$ cat src/rtl/control_sequencer_if.sv
// control_sequencer_if: bundle between the hardwired control sequencer and the datapath.
// The master modport is the sequencer. It consumes run/ir and drives the strobes.
// The slave modport is the datapath side, which drives run/ir and consumes the strobes.
interface control_sequencer_if;
    logic        run;
    logic [31:0] ir;
    logic        PCout, MARin, incPC, Zin, read, MDRin, MDRout, IRin, Yin, PCin;
    logic        ZLowOut, ZHighOut, LOin, HIin;
    logic [15:0] Rin;
    logic [15:0] Rout;
    logic [4:0]  opcode;
    logic        instr_done;
    logic        halted;
    logic        illegal;
    logic [15:0] instr_count;

    modport master (
        input  run, ir,
        output PCout, MARin, incPC, Zin, read, MDRin, MDRout, IRin, Yin, PCin,
               ZLowOut, ZHighOut, LOin, HIin, Rin, Rout, opcode,
               instr_done, halted, illegal, instr_count
    );

    modport slave (
        output run, ir,
        input  PCout, MARin, incPC, Zin, read, MDRin, MDRout, IRin, Yin, PCin,
               ZLowOut, ZHighOut, LOin, HIin, Rin, Rout, opcode,
               instr_done, halted, illegal, instr_count
    );
endinterface

$ cat src/rtl/control_sequencer.sv
// control_sequencer: hardwired T0-T6 control unit for the datapath.
// Optional feature macro: CTRL_ILLEGAL_TRAP_EN. When it is defined, an illegal opcode
// halts the sequencer and sets the sticky illegal flag. When it is undefined, an
// illegal opcode executes as a NOP.
//
// state   | meaning
// IDLE    | waiting for run
// T0      | PC -> MAR, PC+1 -> Z
// T1      | Z -> PC, memory read into MDR
// T2      | MDR -> IR
// T3..T6  | execute steps, decoded from ir[31:27]
// HALTED  | stopped by HALT or an illegal trap; left only through clear
module control_sequencer (
    input logic                 clock,
    input logic                 clear,
    control_sequencer_if.master bus
);
    typedef enum logic [3:0] {
        S_IDLE, S_T0, S_T1, S_T2, S_T3, S_T4, S_T5, S_T6, S_HALTED
    } state_t;

    state_t      r_state, w_next;
    logic [15:0] r_count;
    logic [4:0]  w_op;
    logic [3:0]  w_ra, w_rb, w_rc;
    logic        w_alu3, w_muldiv, w_unary, w_halt, w_nop, w_bad, w_trap;
    logic        w_done;
    logic        w_unused_ir;

    assign w_op = bus.ir[31:27];
    assign w_ra = bus.ir[26:23];
    assign w_rb = bus.ir[22:19];
    assign w_rc = bus.ir[18:15];

    assign w_alu3   = (w_op <= 5'd10);
    assign w_muldiv = (w_op == 5'd15) || (w_op == 5'd16);
    assign w_unary  = (w_op == 5'd17) || (w_op == 5'd18);
    assign w_nop    = (w_op == 5'd26);
    assign w_halt   = (w_op == 5'd27);
    assign w_bad    = !(w_alu3 || w_muldiv || w_unary || w_nop || w_halt);

`ifdef CTRL_ILLEGAL_TRAP_EN
    logic r_illegal;
    assign w_trap      = w_bad;
    assign bus.illegal = r_illegal;
    assign w_unused_ir = &{1'b0, bus.ir[14:0]};
`else
    assign w_trap      = 1'b0;
    assign bus.illegal = 1'b0;
    assign w_unused_ir = &{1'b0, bus.ir[14:0], w_bad};
`endif

    assign bus.halted      = (r_state == S_HALTED);
    assign bus.instr_count = r_count;
    assign bus.instr_done  = w_done;

    function automatic logic [15:0] onehot(input logic [3:0] idx);
        onehot = 16'h0001 << idx;
    endfunction

    // State register; clear aborts any instruction in flight.
    always_ff @(posedge clock or negedge clear) begin
        if (!clear) r_state <= S_IDLE;
        else        r_state <= w_next;
    end

    // Completed-instruction counter, wraps naturally at 16 bits.
    always_ff @(posedge clock or negedge clear) begin
        if (!clear)      r_count <= 16'h0000;
        else if (w_done) r_count <= r_count + 16'h0001;
    end

`ifdef CTRL_ILLEGAL_TRAP_EN
    // Sticky illegal flag, cleared only by reset.
    always_ff @(posedge clock or negedge clear) begin
        if (!clear)                r_illegal <= 1'b0;
        else if (w_done && w_bad)  r_illegal <= 1'b1;
    end
`endif

    // Next-state and strobe decode from state and ir. run only affects the next state.
    always_comb begin
        w_next       = r_state;
        w_done       = 1'b0;
        bus.PCout    = 1'b0;
        bus.MARin    = 1'b0;
        bus.incPC    = 1'b0;
        bus.Zin      = 1'b0;
        bus.read     = 1'b0;
        bus.MDRin    = 1'b0;
        bus.MDRout   = 1'b0;
        bus.IRin     = 1'b0;
        bus.Yin      = 1'b0;
        bus.PCin     = 1'b0;
        bus.ZLowOut  = 1'b0;
        bus.ZHighOut = 1'b0;
        bus.LOin     = 1'b0;
        bus.HIin     = 1'b0;
        bus.Rin      = 16'h0000;
        bus.Rout     = 16'h0000;
        bus.opcode   = 5'd0;
        case (r_state)
            S_IDLE: if (bus.run) w_next = S_T0;
            S_T0: begin
                bus.PCout = 1'b1; bus.MARin = 1'b1; bus.incPC = 1'b1; bus.Zin = 1'b1;
                w_next = S_T1;
            end
            S_T1: begin
                bus.ZLowOut = 1'b1; bus.PCin = 1'b1; bus.read = 1'b1; bus.MDRin = 1'b1;
                w_next = S_T2;
            end
            S_T2: begin
                bus.MDRout = 1'b1; bus.IRin = 1'b1;
                w_next = S_T3;
            end
            S_T3: begin
                if (w_alu3) begin
                    bus.Rout = onehot(w_rb); bus.Yin = 1'b1; w_next = S_T4;
                end else if (w_muldiv) begin
                    bus.Rout = onehot(w_ra); bus.Yin = 1'b1; w_next = S_T4;
                end else if (w_unary) begin
                    bus.Rout = onehot(w_rb); bus.opcode = w_op; bus.Zin = 1'b1;
                    w_next = S_T4;
                end else begin
                    w_done = 1'b1;
                end
            end
            S_T4: begin
                if (w_alu3) begin
                    bus.Rout = onehot(w_rc); bus.opcode = w_op; bus.Zin = 1'b1;
                    w_next = S_T5;
                end else if (w_muldiv) begin
                    bus.Rout = onehot(w_rb); bus.opcode = w_op; bus.Zin = 1'b1;
                    w_next = S_T5;
                end else begin
                    bus.ZLowOut = 1'b1; bus.Rin = onehot(w_ra); w_done = 1'b1;
                end
            end
            S_T5: begin
                if (w_muldiv) begin
                    bus.ZLowOut = 1'b1; bus.LOin = 1'b1; w_next = S_T6;
                end else begin
                    bus.ZLowOut = 1'b1; bus.Rin = onehot(w_ra); w_done = 1'b1;
                end
            end
            S_T6: begin
                bus.ZHighOut = 1'b1; bus.HIin = 1'b1; w_done = 1'b1;
            end
            S_HALTED: w_next = S_HALTED;
            default:  w_next = S_IDLE;
        endcase
        // A final step either stops the sequencer or chains straight into the next fetch.
        if (w_done) begin
            if (w_halt || w_trap) w_next = S_HALTED;
            else if (bus.run)     w_next = S_T0;
            else                  w_next = S_IDLE;
        end
    end
endmodule

$ cat src/flat_wrapper.sv
// flat-port wrapper written by rule: the top's interface ports become plain ports
module control_sequencer_flat 
  (clock, clear, bus_run, bus_ir, bus_PCout, bus_MARin, bus_incPC, bus_Zin, bus_read, bus_MDRin, bus_MDRout, bus_IRin, bus_Yin, bus_PCin, bus_ZLowOut, bus_ZHighOut, bus_LOin, bus_HIin, bus_Rin, bus_Rout, bus_opcode, bus_instr_done, bus_halted, bus_illegal, bus_instr_count);
  control_sequencer_if bus_i ();
  input logic clock;
  input logic clear;
  input wire logic [$bits(bus_i.run)-1:0] bus_run;
  input wire logic [$bits(bus_i.ir)-1:0] bus_ir;
  output wire logic [$bits(bus_i.PCout)-1:0] bus_PCout;
  output wire logic [$bits(bus_i.MARin)-1:0] bus_MARin;
  output wire logic [$bits(bus_i.incPC)-1:0] bus_incPC;
  output wire logic [$bits(bus_i.Zin)-1:0] bus_Zin;
  output wire logic [$bits(bus_i.read)-1:0] bus_read;
  output wire logic [$bits(bus_i.MDRin)-1:0] bus_MDRin;
  output wire logic [$bits(bus_i.MDRout)-1:0] bus_MDRout;
  output wire logic [$bits(bus_i.IRin)-1:0] bus_IRin;
  output wire logic [$bits(bus_i.Yin)-1:0] bus_Yin;
  output wire logic [$bits(bus_i.PCin)-1:0] bus_PCin;
  output wire logic [$bits(bus_i.ZLowOut)-1:0] bus_ZLowOut;
  output wire logic [$bits(bus_i.ZHighOut)-1:0] bus_ZHighOut;
  output wire logic [$bits(bus_i.LOin)-1:0] bus_LOin;
  output wire logic [$bits(bus_i.HIin)-1:0] bus_HIin;
  output wire logic [$bits(bus_i.Rin)-1:0] bus_Rin;
  output wire logic [$bits(bus_i.Rout)-1:0] bus_Rout;
  output wire logic [$bits(bus_i.opcode)-1:0] bus_opcode;
  output wire logic [$bits(bus_i.instr_done)-1:0] bus_instr_done;
  output wire logic [$bits(bus_i.halted)-1:0] bus_halted;
  output wire logic [$bits(bus_i.illegal)-1:0] bus_illegal;
  output wire logic [$bits(bus_i.instr_count)-1:0] bus_instr_count;
  assign bus_i.run = bus_run;
  assign bus_i.ir = bus_ir;
  assign bus_PCout = bus_i.PCout;
  assign bus_MARin = bus_i.MARin;
  assign bus_incPC = bus_i.incPC;
  assign bus_Zin = bus_i.Zin;
  assign bus_read = bus_i.read;
  assign bus_MDRin = bus_i.MDRin;
  assign bus_MDRout = bus_i.MDRout;
  assign bus_IRin = bus_i.IRin;
  assign bus_Yin = bus_i.Yin;
  assign bus_PCin = bus_i.PCin;
  assign bus_ZLowOut = bus_i.ZLowOut;
  assign bus_ZHighOut = bus_i.ZHighOut;
  assign bus_LOin = bus_i.LOin;
  assign bus_HIin = bus_i.HIin;
  assign bus_Rin = bus_i.Rin;
  assign bus_Rout = bus_i.Rout;
  assign bus_opcode = bus_i.opcode;
  assign bus_instr_done = bus_i.instr_done;
  assign bus_halted = bus_i.halted;
  assign bus_illegal = bus_i.illegal;
  assign bus_instr_count = bus_i.instr_count;
  control_sequencer u_core (.clock(clock), .clear(clear), .bus(bus_i));
endmodule
$ cat config.mk
export PLATFORM = ihp-sg13g2
export DESIGN_NAME = control_sequencer_flat
export DESIGN_NICKNAME = d
export VERILOG_FILES = /design/src/rtl/control_sequencer_if.sv /design/src/rtl/control_sequencer.sv /design/src/flat_wrapper.sv
export SDC_FILE = /design/constraint.sdc
export NUM_CORES = 1
export LEC_CHECK = 0
export BUFFER_PORTS_ARGS = -buffer_cell sg13g2_buf_2
export CORE_AREA = 18 18 105 108
export CTS_CLUSTER_SIZE = 7
export DETAILED_ROUTE_END_ITERATION = 10
export DIE_AREA = 0 0 123 126
export HOLD_SLACK_MARGIN = 0.06
export PLACE_DENSITY = 0.79
export SYNTH_ARGS = -nofsm -noshare
export SYNTH_HDL_FRONTEND = slang
export SYNTH_SLANG_ARGS = --single-unit
$ cat constraint.sdc
create_clock -name clock -period 2 [get_ports clock]
set_input_delay 0.4 -clock clock [delete_from_list [all_inputs] [get_ports clock]]
set_output_delay 0.4 -clock clock [all_outputs]
set_load 0.005 [all_outputs]
Word-level counts from Yosys, hierarchy flattened

Cells that the tools add are included.

Register bits: 20
Input port bits: 35
Output and inout port bits: 70
Word-level logic and storage cells: 75

$add $sub $neg: 1
Magnitude comparators: 1
Equality and inequality tests: 18
Shift operators: 3
Mux-type cells: 45
Reductions and logical operators: 5

Operators by type and width:

| cell                                                   | number |
|---|---|
| two-way mux 16 bit                                     | 7 |
| one-hot mux 16 bit (2 select lines)                    | 2 |
| left shift 1 x 4 -> 16 bit (first input constant)      | 3 |
| two-way mux 4 bit                                      | 9 |
| one-hot mux 4 bit (9 select lines)                     | 1 |
| two-way mux 5 bit                                      | 5 |
| == test 5 bit (second input constant)                  | 4 |
| two-way mux 1 bit                                      | 17 |
| adder 16 x 1 -> 16 bit (second input constant)         | 1 |
| == test 4 x 3 -> 1 bit (second input constant)         | 4 |
| one-hot mux 5 bit (2 select lines)                     | 1 |
| == test 4 x 2 -> 1 bit (second input constant)         | 2 |
| == test 5 x 4 -> 1 bit (second input constant)         | 1 |
| <= comparator 5 x 4 -> 1 bit (second input constant)   | 1 |
| inequality test 5 x 2 -> 1 bit (second input constant) | 1 |
| AND reduction 5 bit                                    | 1 |
| == test 4 x 1 -> 1 bit (second input constant)         | 1 |
| == test 4 bit (second input constant)                  | 1 |
| logical NOT 4 bit                                      | 1 |
| inequality test 4 x 2 -> 1 bit (second input constant) | 1 |
| one-hot mux 1 bit (4 select lines)                     | 1 |
| inequality test 3 x 2 -> 1 bit (second input constant) | 1 |
| inequality test 3 bit (second input constant)          | 1 |
| one-hot mux 1 bit (3 select lines)                     | 1 |
| other kinds (4)                                        | 5 |

Longest topological paths before layout

Gate-level depths: netlist of run 1.

Depth after elaboration: 8
Mapped depth: 8
Depth with buffers taken out: 6

Least setup slack after synthesis of run 1

OpenSTA, ideal clock, no wires.

Kind: input -> output
Start point: in bus_ir[30]
End point: out bus_Rout[7]
Data arrival time: 1.266 ns
Data required time: 1.600 ns
Setup slack: 0.334 ns
Cell stages on the path: 7
Path buffers: 2
Cell sequence: buf_4 nor2b_1 a22oi_1 buf_1 nor2_1 a22oi_1 o21ai_1

Cells in the longest elaborated chain, start to end: 6
Elaborated cells on any way between the ends: 13
Classes of those cells: order compare (1); eq/ne (4); mux (6); reduce/logical (2)

Ends and longest elaborated chain:

| what                                    | line                     | source |
|---|---|---|
| start, declared                         | flat_wrapper.sv:8        | `input wire logic [$bits(bus_i.ir)-1:0] bus_ir;` |
| == test 5 bit                           | control_sequencer.sv:37  | `assign w_unary = (w_op == 5'd17) \|\| (w_op == 5'd18);` |
| logical OR 1 bit                        | control_sequencer.sv:37  |  |
| two-way mux 16 bit                      | control_sequencer.sv:121 | `end else if (w_unary) begin` |
| two-way mux 16 bit                      | control_sequencer.sv:119 | `end else if (w_muldiv) begin` |
| two-way mux 16 bit                      | control_sequencer.sv:117 | `if (w_alu3) begin` |
| one-hot mux 16 bit (2 select lines) (*) | control_sequencer.sv:102 | `case (r_state)` |
| end, declared                           | flat_wrapper.sv:24       | `output wire logic [$bits(bus_i.Rout)-1:0] bus_Rout;` |

Mark *: on every way between the ends. The rest lies on a longest branch, timed or not.

Worst setup path after layout of run 1

Start point: in bus_ir[29]
End point: out bus_Rout[0]

Same word-level chain as after synthesis.

==> summary.md, run 1 <==
The placeable core region came out at 7510 um2. The die width was 123 um. In this run the most critical hold path is launched from u_core.bus.instr_count[15]$_DFFE_PN0P_. For the first-pass GRT wire length, the log shows 14,400 um. The run finished with clean final reports. The setup slack of the most critical reg-to-reg path came out at 0.44 ns. The run gives 0.0778 as the global-route usage over all layers. The die covers 15,500 um2.

For this block, the routed nets add up to 9140 um of wire. Flip-flop cell with the highest count after synthesis: dfrbpq_1. Routability-driven placement finished with a final weighted congestion of 0.534. STA classifies the critical path startpoint as an input port.

The total overflow left after global routing is 0. The startpoint of the most critical register-to-register path was u_core.r_state[2]$_DFFE_PN0P_. The launch point of the worst path is bus_ir[29]. The root buffer cell chosen for the clock tree is buf_4. STA puts the critical path data required time at 1.60 ns. The critical path contains buffers and inverters numbering 4 combined. The logs give 0.124 for the clock power share and 0.00574 V for the peak supply drop. Cell internal power was estimated by the tool at 0.000962 W. Final critical-path share of the clock period: 0.951.

The first TritonRoute pass finished after 4 iterations. In this run the tool buffered the top-level ports with 88 buffer cells. For this run, the top clock speed supported by timing is 526 MHz. The delay contributed by the slowest stage of the critical path works out to 0.15 ns.

The run gives 4570 um2 as the total non-filler cell area in the finished layout. The switching share of total power was 0.309. Synthesis produced a netlist with a net count of 337. The detailed placement HPWL was 7830 um.

Summing over every cut layer, the via total after detailed routing is 2,385. The cell class contributing the biggest share of worst-path delay was simple AND/OR/NAND/NOR gates. The post-route clock skew came out at 0.00336 ns. The design received a total of 0 well taps at floorplan. For this run, the post-layout net count is 437.

Counting I/O delays and the setup requirement, the final critical path takes 1.90 ns. Summing every instance area after synthesis gives 3680 um2. The signal on the critical path passes through buf_2 > and3_1 > a22oi_1 > buf_8 > buf_1 > nor2b_1 > a22oi_1 > or2_1 > o21ai_1 > buf_2. The endpoint arrival time on the critical path is 1.50 ns, and the final-report setup violation count is 0.

The slowest library cell on the worst path was and3_1. The number of antenna violations at the first check in global routing was 0; the CTS H-tree depth was 2. The post-detailed-route count of antenna-violating nets was 0. Setup repair after global routing left no endpoint under its margin. After detailed routing, the number of vias per cell comes to 5.96. The tools report the headroom to the max-slew limit as 0.869. The max-slew violation count is 0. After synthesis, the cell types taking the most area are dfrbpq_1 27%, a22oi_1 11%, nor2_1 6.3%. From synthesis to final layout, the design area changed by 24.1%. Buffers inserted to repair hold after CTS numbered 0.

Counting every sink on the clock net gives 20. The sequential cell area fraction in the yosys report came out at 0.267. During I/O placement, the number of pins put on the boundary was 105. The capturing element type of the critical path is a primary output.

The first routing iteration left 171 violations. The run gives 0.490 as the proportion of power drawn by flip-flops and latches. The clock tree buffer depth is 2, and the worst hold slack across all endpoints is 0.280 ns.

For the clock latency of the later-clocked register in the worst-skew pair, the log shows 0.18 ns. The share of final-layout standard cells stronger than drive strength 1 is 0.243. In this run, synthesis produced a sequential element count of 20. TritonCTS built the clock tree. In the layout the commonest cells are 88 x buf_2, 37 x a22oi_1, 31 x nor2_1. The Yosys warning count was 1; the fraction of post-synthesis cell area in the top cell type by area was 0.267. The run gives 0 as the count of final hold-check violations. After clock tree synthesis, the clock-pin slew on the worst setup and hold paths is 0.04 ns.

The number of distinct library cell variants in the gate-level netlist after synthesis was 28. For this design the ratio of total power to cell area is 305 nW/um2. Number of max-fanout violations in the final report: 0.

The number of global-route vias before repair was 2,402; the share of power burned in combinational logic was 0.386. Class of the worst hold path: reg -> reg. For this design the total switching power over the nets is 0.000430 W. The floorplan row count came out at 23.

At the pin with the least slew margin, the transition time is 0.329 ns. Of all nets on the critical path, the largest fanout is 8. After technology mapping, the gate count stands at 302. The die extent in y came out at 126 um. The kind of critical path was in -> out. For the standby leakage power, the log shows 203 nW.

The tool flagged a number of max-cap violations equal to 0. The starting utilization of the core area came out at 0.490. dfrbpq_1 takes more of the synthesized area than any other cell. The most frequent standard cell in the layout excluding fill and tap cells was buf_2.

The average cell area after synthesis came out at 12.2 um2. The number of buffers created by CTS is 5, and the pin count of the biggest net entering global routing is 9. The number of remaining DRC errors was 0; the wire length per cell was 22.8 um. The number of antenna diodes in the final layout is 0.

The placed cell area was 4470 um2. The completed layout was analyzed and its total power is 0.00139 W.
[metrics by stage]
step	instances	TNS, ns	setup slack [ns]	utilization
6_report	400	0	0.0989	0.608
5_1_grt	400	0	0.0000538	0.608
4_1_cts	399	0	0.0369	0.604
3_5_place_dp	394	-0.0251	-0.0251	0.594
3_3_place_gp	394	0	0.0814	0.594
2_1_floorplan	302	0	0.334	-
[synth_stat cells, types with 5 or more instances]
master / number
a22oi_1: 37
nor2_1: 32
o21ai_1: 25
nor2b_1: 21
or2_1: 21
dfrbpq_1: 20
buf_1: 19
nand2_1: 16
and2_1: 15
nor3_1: 15
xnor2_1: 14
nand2b_1: 11
inv_1: 10
and3_1: 6
nor4_1: 6
a21oi_1: 5
and4_1: 5
nand3_1: 5
xor2_1: 5
[flip-flops by register name, summed over array words and instances, names as in the netlist]
| register | cells |
|---|---|
| u_core.bus.instr_count | 16 |
| u_core.r_state | 4 |
[cell families after synthesis]
kind of cell,after synthesis,synth area share
simple gates,158,0.386
compound gates,72,0.201
buf+inv,32,0.0691
flops,20,0.267
xor+xnor,19,0.0750
other cells,1,0.00197
[routing by layer]
metal | track usage | wire length (um) | part of all wire | vias up
Metal2 | 0.209 | 5000 | 0.55 | 1056
Metal1 | - | - | - | 1261
Metal4 | 0 | 324 | 0.035 | 0
Metal5 | 0 | 0 | 0 | -
Metal3 | 0.115 | 3820 | 0.42 | 68
[power by group through the flow]
stage               combinational (W)  sequential (W)  clock, W
floorplan                    0.000339        0.000670         0
global placement             0.000526        0.000685         0
detailed placement           0.000538        0.000687         0
CTS                          0.000538        0.000681  0.000177
global route                 0.000602        0.000690  0.000189
finish                       0.000537        0.000682  0.000173
[timing repair]
action                                  4_1_cts  5_1_grt
resized for setup                             0        1
setup buffers                                 0        1
endpoints found under the setup margin        0       20
[final cells by class]
class	instances	area (um2)
tie	1	7.26
timing repair buffer	115	1010
inverter	10	54.4
fill	443	2950
clock buffer	5	72.6
sequential	20	980
multi-input combinational	249	2440
[worst register-to-register path, delay by kind of cell (launching register included)]
kind	cells	stage delay, ns
AND/OR/NAND/NOR	4	0.81
buffers and inverters	2	0.27
flip-flops	1	0.22
XOR/XNOR	1	0.14
[path summary, 6_finish.rpt]
kind,end,cells after the start
setup / recovery,bus_Rout[0],10
hold / removal,u_core.bus.instr_count[15]$_DFFE_PN0P_,1
setup reg to reg,u_core.bus.instr_count[12]$_DFFE_PN0P_,7
hold reg to reg,u_core.bus.instr_count[15]$_DFFE_PN0P_,1
max in group asynchronous,u_core.bus.instr_count[7]$_DFFE_PN0P_,3
min in group asynchronous,u_core.bus.instr_count[14]$_DFFE_PN0P_,1
(Power assumes the default switching activity.)
==> run 2, diff against run 1 <==
--- a/config.mk
+++ b/config.mk
@@ -5,13 +5,14 @@
 export SDC_FILE = /design/constraint.sdc
 export NUM_CORES = 1
 export LEC_CHECK = 0
+export ABC_AREA = 1
 export BUFFER_PORTS_ARGS = -buffer_cell sg13g2_buf_2
-export CORE_AREA = 18 18 105 108
+export CORE_AREA = 18 18 116 119
 export CTS_CLUSTER_SIZE = 7
 export DETAILED_ROUTE_END_ITERATION = 10
-export DIE_AREA = 0 0 123 126
+export DIE_AREA = 0 0 134 137
 export HOLD_SLACK_MARGIN = 0.06
-export PLACE_DENSITY = 0.79
+export PLACE_DENSITY = 0.64
 export SYNTH_ARGS = -nofsm -noshare
 export SYNTH_HDL_FRONTEND = slang
 export SYNTH_SLANG_ARGS = --single-unit
==> summary.md, run 2 <==
The flow ran to the end, and the final reports show no timing, DRC or antenna violations. The logs give 1.44 ns (-0.06 ns) for the endpoint arrival time on the critical path and 2,542 (+6.6%) for the via count. CTS H-tree depth: 2 (unchanged).

The post-placement cell count was 431 (+9.4%). The number of tap cells added at floorplan was 0 (unchanged); the number of antenna cells inserted was 0 (unchanged). The number of port buffers was 88 (unchanged); the setup slack of the most critical reg-to-reg path was 0.47 ns (+0.03 ns).

The most frequently used cell type in the post-synthesis netlist was nand2_1. Share of final-layout standard cells stronger than drive strength 1: 0.250 (+0.00750). The depth of the worst hold-timing path is 1 (unchanged). For the setup TNS after final layout, the log shows 0 ns (unchanged). The actual slew at the worst max-slew pin is 0.293 ns (-0.0353 ns), and the number of clock sinks is 20 (unchanged).

The logs give 9 (unchanged) for the pin count of the biggest net entering global routing and 105 (unchanged) for the number of ports placed on the die boundary. By area the synthesized netlist is led by dfrbpq_1 26%, nand2_1 13%, o21ai_1 10%. The class of the worst hold path was reg -> reg.

The logs give 0.883 (+0.0141) for the headroom to the max-slew limit and 4 (unchanged) for the number of detailed-route iterations in the first pass. The sequential cell area fraction in the yosys report is 0.265 (-0.00163), and the global-route track usage on Metal2 is 0.188 (-0.0215). The post-detailed-route count of antenna-violating nets was 0 (unchanged).

The fraction of the mapped netlist area in compound gates is 0.170 (-0.0319). The critical path in this run is classified as in -> out. The capturing point of the worst reg2reg path is u_core.bus.instr_count[3]$_DFFE_PN0P_.

The tools report the Metal4 track demand over resource as 0 (unchanged). The fraction of post-synthesis cell area in the top cell type by area was 0.265 (-0.00163). For this run, the leading register cell type out of synthesis is dfrbpq_1. The run gives 0.00323 ns (-0.000133 ns) as the post-route clock skew. For the Metal3 routing resource usage after global routing, the log shows 0.113 (-0.00194).

The largest family of logic cells by synthesized area is simple AND/OR/NAND/NOR gates. Summed over all instances, the cell type with the most area after synthesis is dfrbpq_1. The startpoint identified for the worst register-to-register timing path is u_core.r_state[3]$_DFFE_PN0P_. The final weighted congestion of routability-driven global placement came out at 0.511 (-4.2%). The net count reported at finish was 477 (+9.2%); the layout overhead on the synthesized area was 26.4%. TritonCTS built the clock tree. The final-report setup violation count is 0 (unchanged). Share of the synthesized netlist area taken by xor and xnor gates: 0.0510 (-0.0240). The length in cells of the worst reg-to-reg path is 10 (+3), and the floorplan row count is 26 (+13%).

The number of max-fanout violations in the final report came out at 0 (unchanged). The commonest cells after synthesis are 67 x nand2_1, 42 x o21ai_1, 32 x inv_1, 28 x nor2_1, 25 x nand3_1. For the number of cells in the finished layout apart from fillers, the log shows 440 (+10%). Starting utilization of the core area: 0.386 (-0.103). The max-slew violation count is 0 (unchanged). The average via count per standard cell works out to 5.78 (-3.1%). The placeable core region is 9580 um2 (+27%), and the wire length per cell is 22.5 um (-1.6%).

The maximum clock frequency is 542 MHz (+3.1%). The startpoint identified for the worst hold timing path is u_core.bus.instr_count[1]$_DFFE_PN0P_. For the number of hold buffers added after cts, the log shows 0 (unchanged). The final critical-path share of the clock period was 0.922 (-0.0282).

For the first-pass GRT wire length, the log shows 15,900 um (+11%). The logs give 0 (unchanged) for the number of violations of the max-capacitance limit and 339 (+12%) for the cell count after synthesis. The tools report the standby leakage power as 319 nW (+57%). The clock tree buffer depth is 2 (unchanged), and the flip-flop count of the largest register after layout is 16 (unchanged). The number of remaining DRC errors is 0 (unchanged). STA classifies the critical path endpoint as a primary output. The most frequent standard cell in the layout excluding fill and tap cells was buf_2. The die width works out to 134 um (+8.9%). The run gives 1 (unchanged) as the Yosys warning count.

The overall power after layout is 0.00155 W (+11%). The die extent in y is 137 um (+8.7%), and the power density normalized to cell area is 331 nW/um2 (+8.7%). The worst setup path is launched from an input port.

The critical-path maximum fanout works out to 8 (unchanged). Post-synthesis mux area share: 0 (unchanged). Clock transition time at the flip-flop clock pins of the worst setup and hold paths: 0.04 ns (about the same).

The endpoint of the worst hold-timing path is u_core.bus.instr_count[1]$_DFFE_PN0P_. The register bit count reported by yosys came out at 20 (unchanged). The number of global-route vias before repair is 2,608 (+8.6%).

CTS placed an instance of buf_4 at the clock tree root. The number of buffers created by CTS is 5 (unchanged), and the count of final hold-check violations is 0 (unchanged). Worst hold slack across all endpoints: 0.292 ns (+0.0128 ns).

The post-synth net total is 374 (+11%), and the average cell area after synthesis is 10.9 um2 (-10%). Setup repair after global routing left no endpoint under its margin. The clock period minus worst slack is 1.84 ns (-0.0563 ns), and the cell area after technology mapping is 3700 um2 (+0.59%). For the detailed placement HPWL, the log shows 8350 um (+6.6%).

In the layout the commonest cells are 93 x buf_2, 65 x nand2_1, 42 x o21ai_1. The post-detailed-routing wire length was 9890 um (+8.2%). The tools report the global-route usage over all layers as 0.0733 (-0.00447).

The data required time of the critical path is 1.60 ns (about the same). In this run the most used layer during global routing was Metal2. The aggregate global routing overflow was 0 (unchanged); the number of antenna violations at the first check in global routing was 0 (unchanged). The number of distinct library cell variants in the gate-level netlist after synthesis was 22 (-21%); the share of synthesized cell area in and, or, nand and nor gates was 0.414 (+0.0285). The clock latency of the later-clocked register in the worst-skew pair came out at 0.19 ns (about the same). The peak supply drop came out at 0.00693 V (+21%). The number of DRC markers in iteration 0 is 193 (+13%). The run gives 18,400 um2 (+18%) as the die outline area.
-- run 2: cell types whose count changed after synthesis, sizes merged, moves of 6 or more --
cell	change
nand2	+53
nand3	+20
or2	-21
a22oi	-21
nand2b	-7
nor4	+14
and3	-6
o21ai	+17
inv	+22
and2	-14
-- run 2: per-stage QoR --
stage                util  area (um2)  worst slack (ns)
floorplan               -        3700             0.256
global placement    0.473        4530            0.0822
detailed placement  0.473        4530            0.0804
CTS                 0.480        4600            0.0770
global route        0.488        4680           0.00207
finish              0.488        4680             0.155
-- run 2: worst max-delay path by stage --
stage / start / endpoint / slack [ns] / cells past startpoint
3_5_place_dp: bus_ir[27] / bus_Rout[9] / 0.08 / 10
4_1_cts: u_core.r_state[3]$_DFFE_PN0P_ / bus_Rin[10] / 0.08 / 9
2_1_floorplan: bus_ir[31] / bus_instr_done / 0.26 / 8
6_report: bus_ir[31] / bus_Rout[9] / 0.16 / 12
5_1_grt: bus_ir[31] / bus_Rout[9] / 0.002 / 12
3_3_place_gp: bus_ir[28] / bus_Rout[9] / 0.08 / 10
-- run 2: report_power, final --
| group | internal, W | switching [W] | total (W) |
|---|---|---|---|
| logic | 0.000257 | 0.000360 | 0.000617 |
| registers | 0.000686 | 0.0000704 | 0.000757 |
| clock network | 0.0000918 | 0.0000841 | 0.000176 |
-- run 2: cell type report --
type,instances,area [um2]
timing repair buffer,121,1070
fill,645,4900
multi-input combinational,261,2370
inverter,32,176
tie,1,7.26
sequential,20,980
clock buffer,5,72.6
-- run 2: routing by layer --
layer | part of all wire | wire, um | up-vias
Metal5 | 0 | 0 | -
Metal4 | 0.025 | 252 | 0
Metal2 | 0.54 | 5310 | 1133
Metal3 | 0.44 | 4320 | 57
Metal1 | - | - | 1352
-- run 2: logic make-up after synthesis --
kind of cell | after synthesis
compound gates | 65
xor+xnor | 13
buf+inv | 57
flops | 20
other cells | 1
simple gates | 183
-- run 2: critical path: stages --
cell and delay, ns:
buf_2 0.06, inv_1 0.07, nor3_2 0.11, nand3_1 0.14
nand2_2 0.08, buf_2 0.13, buf_1 0.12, nand2_1 0.06
o21ai_1 0.06, nand2_1 0.08, o21ai_1 0.05, buf_2 0.10
-- run 2: what timing repair did --
item                       4_1_cts  5_1_grt
setup buffers                    0        4
resized for setup                0        7
setup endpoints to repair        0       31
==> run 3, diff against run 2 <==
--- a/config.mk
+++ b/config.mk
@@ -13,6 +13,7 @@
 export DIE_AREA = 0 0 134 137
 export HOLD_SLACK_MARGIN = 0.06
 export PLACE_DENSITY = 0.64
+export RECOVER_POWER = 50
 export SYNTH_ARGS = -nofsm -noshare
 export SYNTH_HDL_FRONTEND = slang
 export SYNTH_SLANG_ARGS = --single-unit
==> summary.md, run 3 (synthesis results as in run 2) <==
The flow ran to the end, and the final reports show no timing, DRC or antenna violations. The power density normalized to cell area is 329 nW/um2 (-0.61%), and the endpoint arrival time on the critical path is 1.45 ns (about the same). The path class of the tightest hold or removal check is reg -> reg. The CTS H-tree depth is 2 (unchanged). The setup slack of the most critical reg-to-reg path is 0.47 ns (about the same).

The share of final-layout standard cells stronger than drive strength 1 came out at 0.195 (-0.0545). The cell class contributing the biggest share of worst-path delay was buffers and inverters. The peak supply drop was 0.00732 V (+5.6%); the actual slew at the worst max-slew pin was 0.294 ns (+0.000398 ns). The detailed placement HPWL was 8350 um (unchanged). The worst register-to-register path begins at u_core.r_state[3]$_DFFE_PN0P_. The area growth from synthesis to layout is 25.2%. The run gives 0.883 (about the same) as the headroom to the max-slew limit. The most frequent standard cell in the layout excluding fill and tap cells is buf_2. The die width was 134 um (unchanged). The endpoint identified for the worst register-to-register timing path is u_core.bus.instr_count[3]$_DFFE_PN0P_. The count of final hold-check violations was 0 (unchanged); the length in cells of the worst reg-to-reg path was 10 (unchanged). The clock transition time at the flip-flop clock pins of the worst setup and hold paths is 0.04 ns (about the same).

Leaving out fill and tap cells, the most frequent cells in the layout are 69 x buf_2, 65 x nand2_1, 49 x buf_1. The run gives 0 (unchanged) as the max-slew violation count. The depth of the worst hold-timing path is 1 (unchanged), and the number of port buffers is 88 (unchanged). For the standby leakage power, the log shows 318 nW (-0.22%).

The critical path launch point type is an input port. Number of ports placed on the die boundary: 105 (unchanged). The number of violations of the max-capacitance limit is 0 (unchanged).

The startpoint identified for the worst hold timing path is u_core.bus.instr_count[1]$_DFFE_PN0P_. The run gives 541 MHz (-0.12%) as the maximum clock frequency. The run gives 205 (+6.2%) as the number of DRC markers in iteration 0. The Metal4 routed wirelength was 255 um (+1.2%).

Setup repair after global routing left no endpoint under its margin. The first-pass GRT wire length is 15,900 um (unchanged). For the net count reported at finish, the log shows 477 (unchanged).

The final critical-path share of the clock period came out at 0.924 (+0.00115). The delay contributed by the slowest stage of the critical path came out at 0.14 ns (about the same). The pin count of the biggest net entering global routing was 9 (unchanged); the number of detailed-route iterations in the first pass was 4 (unchanged). The number of tap cells added at floorplan came out at 0 (unchanged).

The logs give 0.0733 (unchanged) for the global-route usage over all layers and 18,400 um2 (unchanged) for the die outline area. The post-route clock skew came out at 0.00323 ns (+0.000000540 ns). The number of max-fanout violations in the final report is 0 (unchanged), and the wire length on Metal2 is 5270 um (-0.85%). The path with the worst hold slack has its endpoint at u_core.bus.instr_count[1]$_DFFE_PN0P_. The number of antenna violations at the first check in global routing came out at 0 (unchanged). The clock period minus worst slack works out to 1.85 ns (+0.00230 ns). The Metal3 wire length came out at 4360 um (+1.0%). The number of cells in the finished layout apart from fillers was 440 (unchanged); the buffers plus inverters on the worst setup path was 5 (unchanged). The setup TNS after final layout came out at 0 ns (unchanged).

The tools report the capturing element type of the critical path as a primary output. The post-detailed-routing wire length was 9890 um (about the same); the data required time of the critical path was 1.60 ns (about the same). By instance count, the cell type seen most on the critical path is buf_2. The post-placement cell count came out at 431 (unchanged). The tools report the clock tree buffer depth as 2 (unchanged). The final weighted congestion of routability-driven global placement came out at 0.511 (unchanged). The library cell used as clock root buffer was buf_4.

The run gives 0.386 (unchanged) as the starting utilization of the core area. The number of global-route vias before repair was 2,608 (unchanged); the critical-path maximum fanout was 8 (unchanged). The logs give 0.19 ns (about the same) for the clock latency of the later-clocked register in the worst-skew pair and 0 (unchanged) for the number of antenna cells inserted. Wire length per cell: 22.5 um (about the same).

The run gives 9580 um2 (unchanged) as the placeable core region. The logs give 0 (unchanged) for the post-detailed-route count of antenna-violating nets and 0 (unchanged) for the number of remaining DRC errors. The worst setup path is of the in -> out kind.

The slowest library cell on the worst path was nand3_1. The tools report the final-report setup violation count as 0 (unchanged). TritonCTS built the clock tree. Traced cell by cell, the critical path runs through buf_2 > inv_1 > nor3_2 > nand3_1 > nand2_2 > buf_2 > buf_1 > nand2_1 > o21ai_1 > nand2_1 > o21ai_1 > buf_2. Average via count per standard cell: 5.78 (unchanged). For the floorplan row count, the log shows 26 (unchanged). For the via count, the log shows 2,542 (unchanged).

Number of buffers created by CTS: 5 (unchanged). The number of clock sinks is 20 (unchanged). The die extent in y is 137 um (unchanged). The aggregate global routing overflow came out at 0 (unchanged). The flip-flop count of the largest register after layout came out at 16 (unchanged).
[run 3: changes by cell type in the layout (fill, tap and decap cells not counted)]
cell,change
buf_1,+24
buf_2,-24
[run 3: per-stage QoR]
| step | setup slack [ns] | hold slack (ns) | utilization | instance area [um2] | total power [W] |
|---|---|---|---|---|---|
| after floorplan | 0.256 | 0.278 | - | 3700 | 0.00112 |
| after global placement | 0.0822 | 0.280 | 0.473 | 4530 | 0.00137 |
| after detailed placement | 0.0804 | 0.284 | 0.473 | 4530 | 0.00138 |
| after CTS | 0.0770 | 0.295 | 0.480 | 4600 | 0.00156 |
| after global routing | 0.00207 | 0.317 | 0.484 | 4630 | 0.00166 |
| final | 0.153 | 0.292 | 0.484 | 4630 | 0.00153 |
[run 3: area by class of cell]
cell class,count,area (um2)
clock buffer,5,72.6
fill,656,4940
inverter,32,176
multi-input combinational,261,2370
sequential,20,980
tie,1,7.26
timing repair buffer,121,1030
[run 3: report_power, final]
| part | internal, W | switching, W | total, W |
|---|---|---|---|
| registers | 0.000686 | 0.0000696 | 0.000756 |
| logic | 0.000234 | 0.000360 | 0.000594 |
| clock network | 0.0000918 | 0.0000840 | 0.000176 |
[run 3: how the worst max path moves through the flow]
stage                                   from        endpoint  slack, ns  cells past startpoint
2_1_floorplan                     bus_ir[31]  bus_instr_done       0.26                      8
3_3_place_gp                      bus_ir[28]     bus_Rout[9]       0.08                     10
3_5_place_dp                      bus_ir[27]     bus_Rout[9]       0.08                     10
4_1_cts        u_core.r_state[3]$_DFFE_PN0P_     bus_Rin[10]       0.08                      9
5_1_grt                           bus_ir[31]     bus_Rout[9]      0.002                     12
6_report                          bus_ir[31]     bus_Rout[9]       0.15                     12
[run 3: worst register-to-register path: cells and delay by family, from the launching register on]
kind	cells	stage delay [ns]
compound gates	1	0.16
flops	1	0.18
xor+xnor	1	0.11
buf+inv	3	0.37
simple gates	5	0.57
[run 3: metal layers]
metal   GRT usage  part of all wire
Metal2      0.188              0.53
Metal3      0.113              0.44
Metal4          0             0.026
Metal5          0                 0
[run 3: what timing repair did]
| action | 4_1_cts | 5_1_grt |
|---|---|---|
| hold buffers | 0 | 0 |
| setup buffers | 0 | 4 |
| gates resized for setup | 0 | 7 |
| setup endpoints to repair | 0 | 31 |
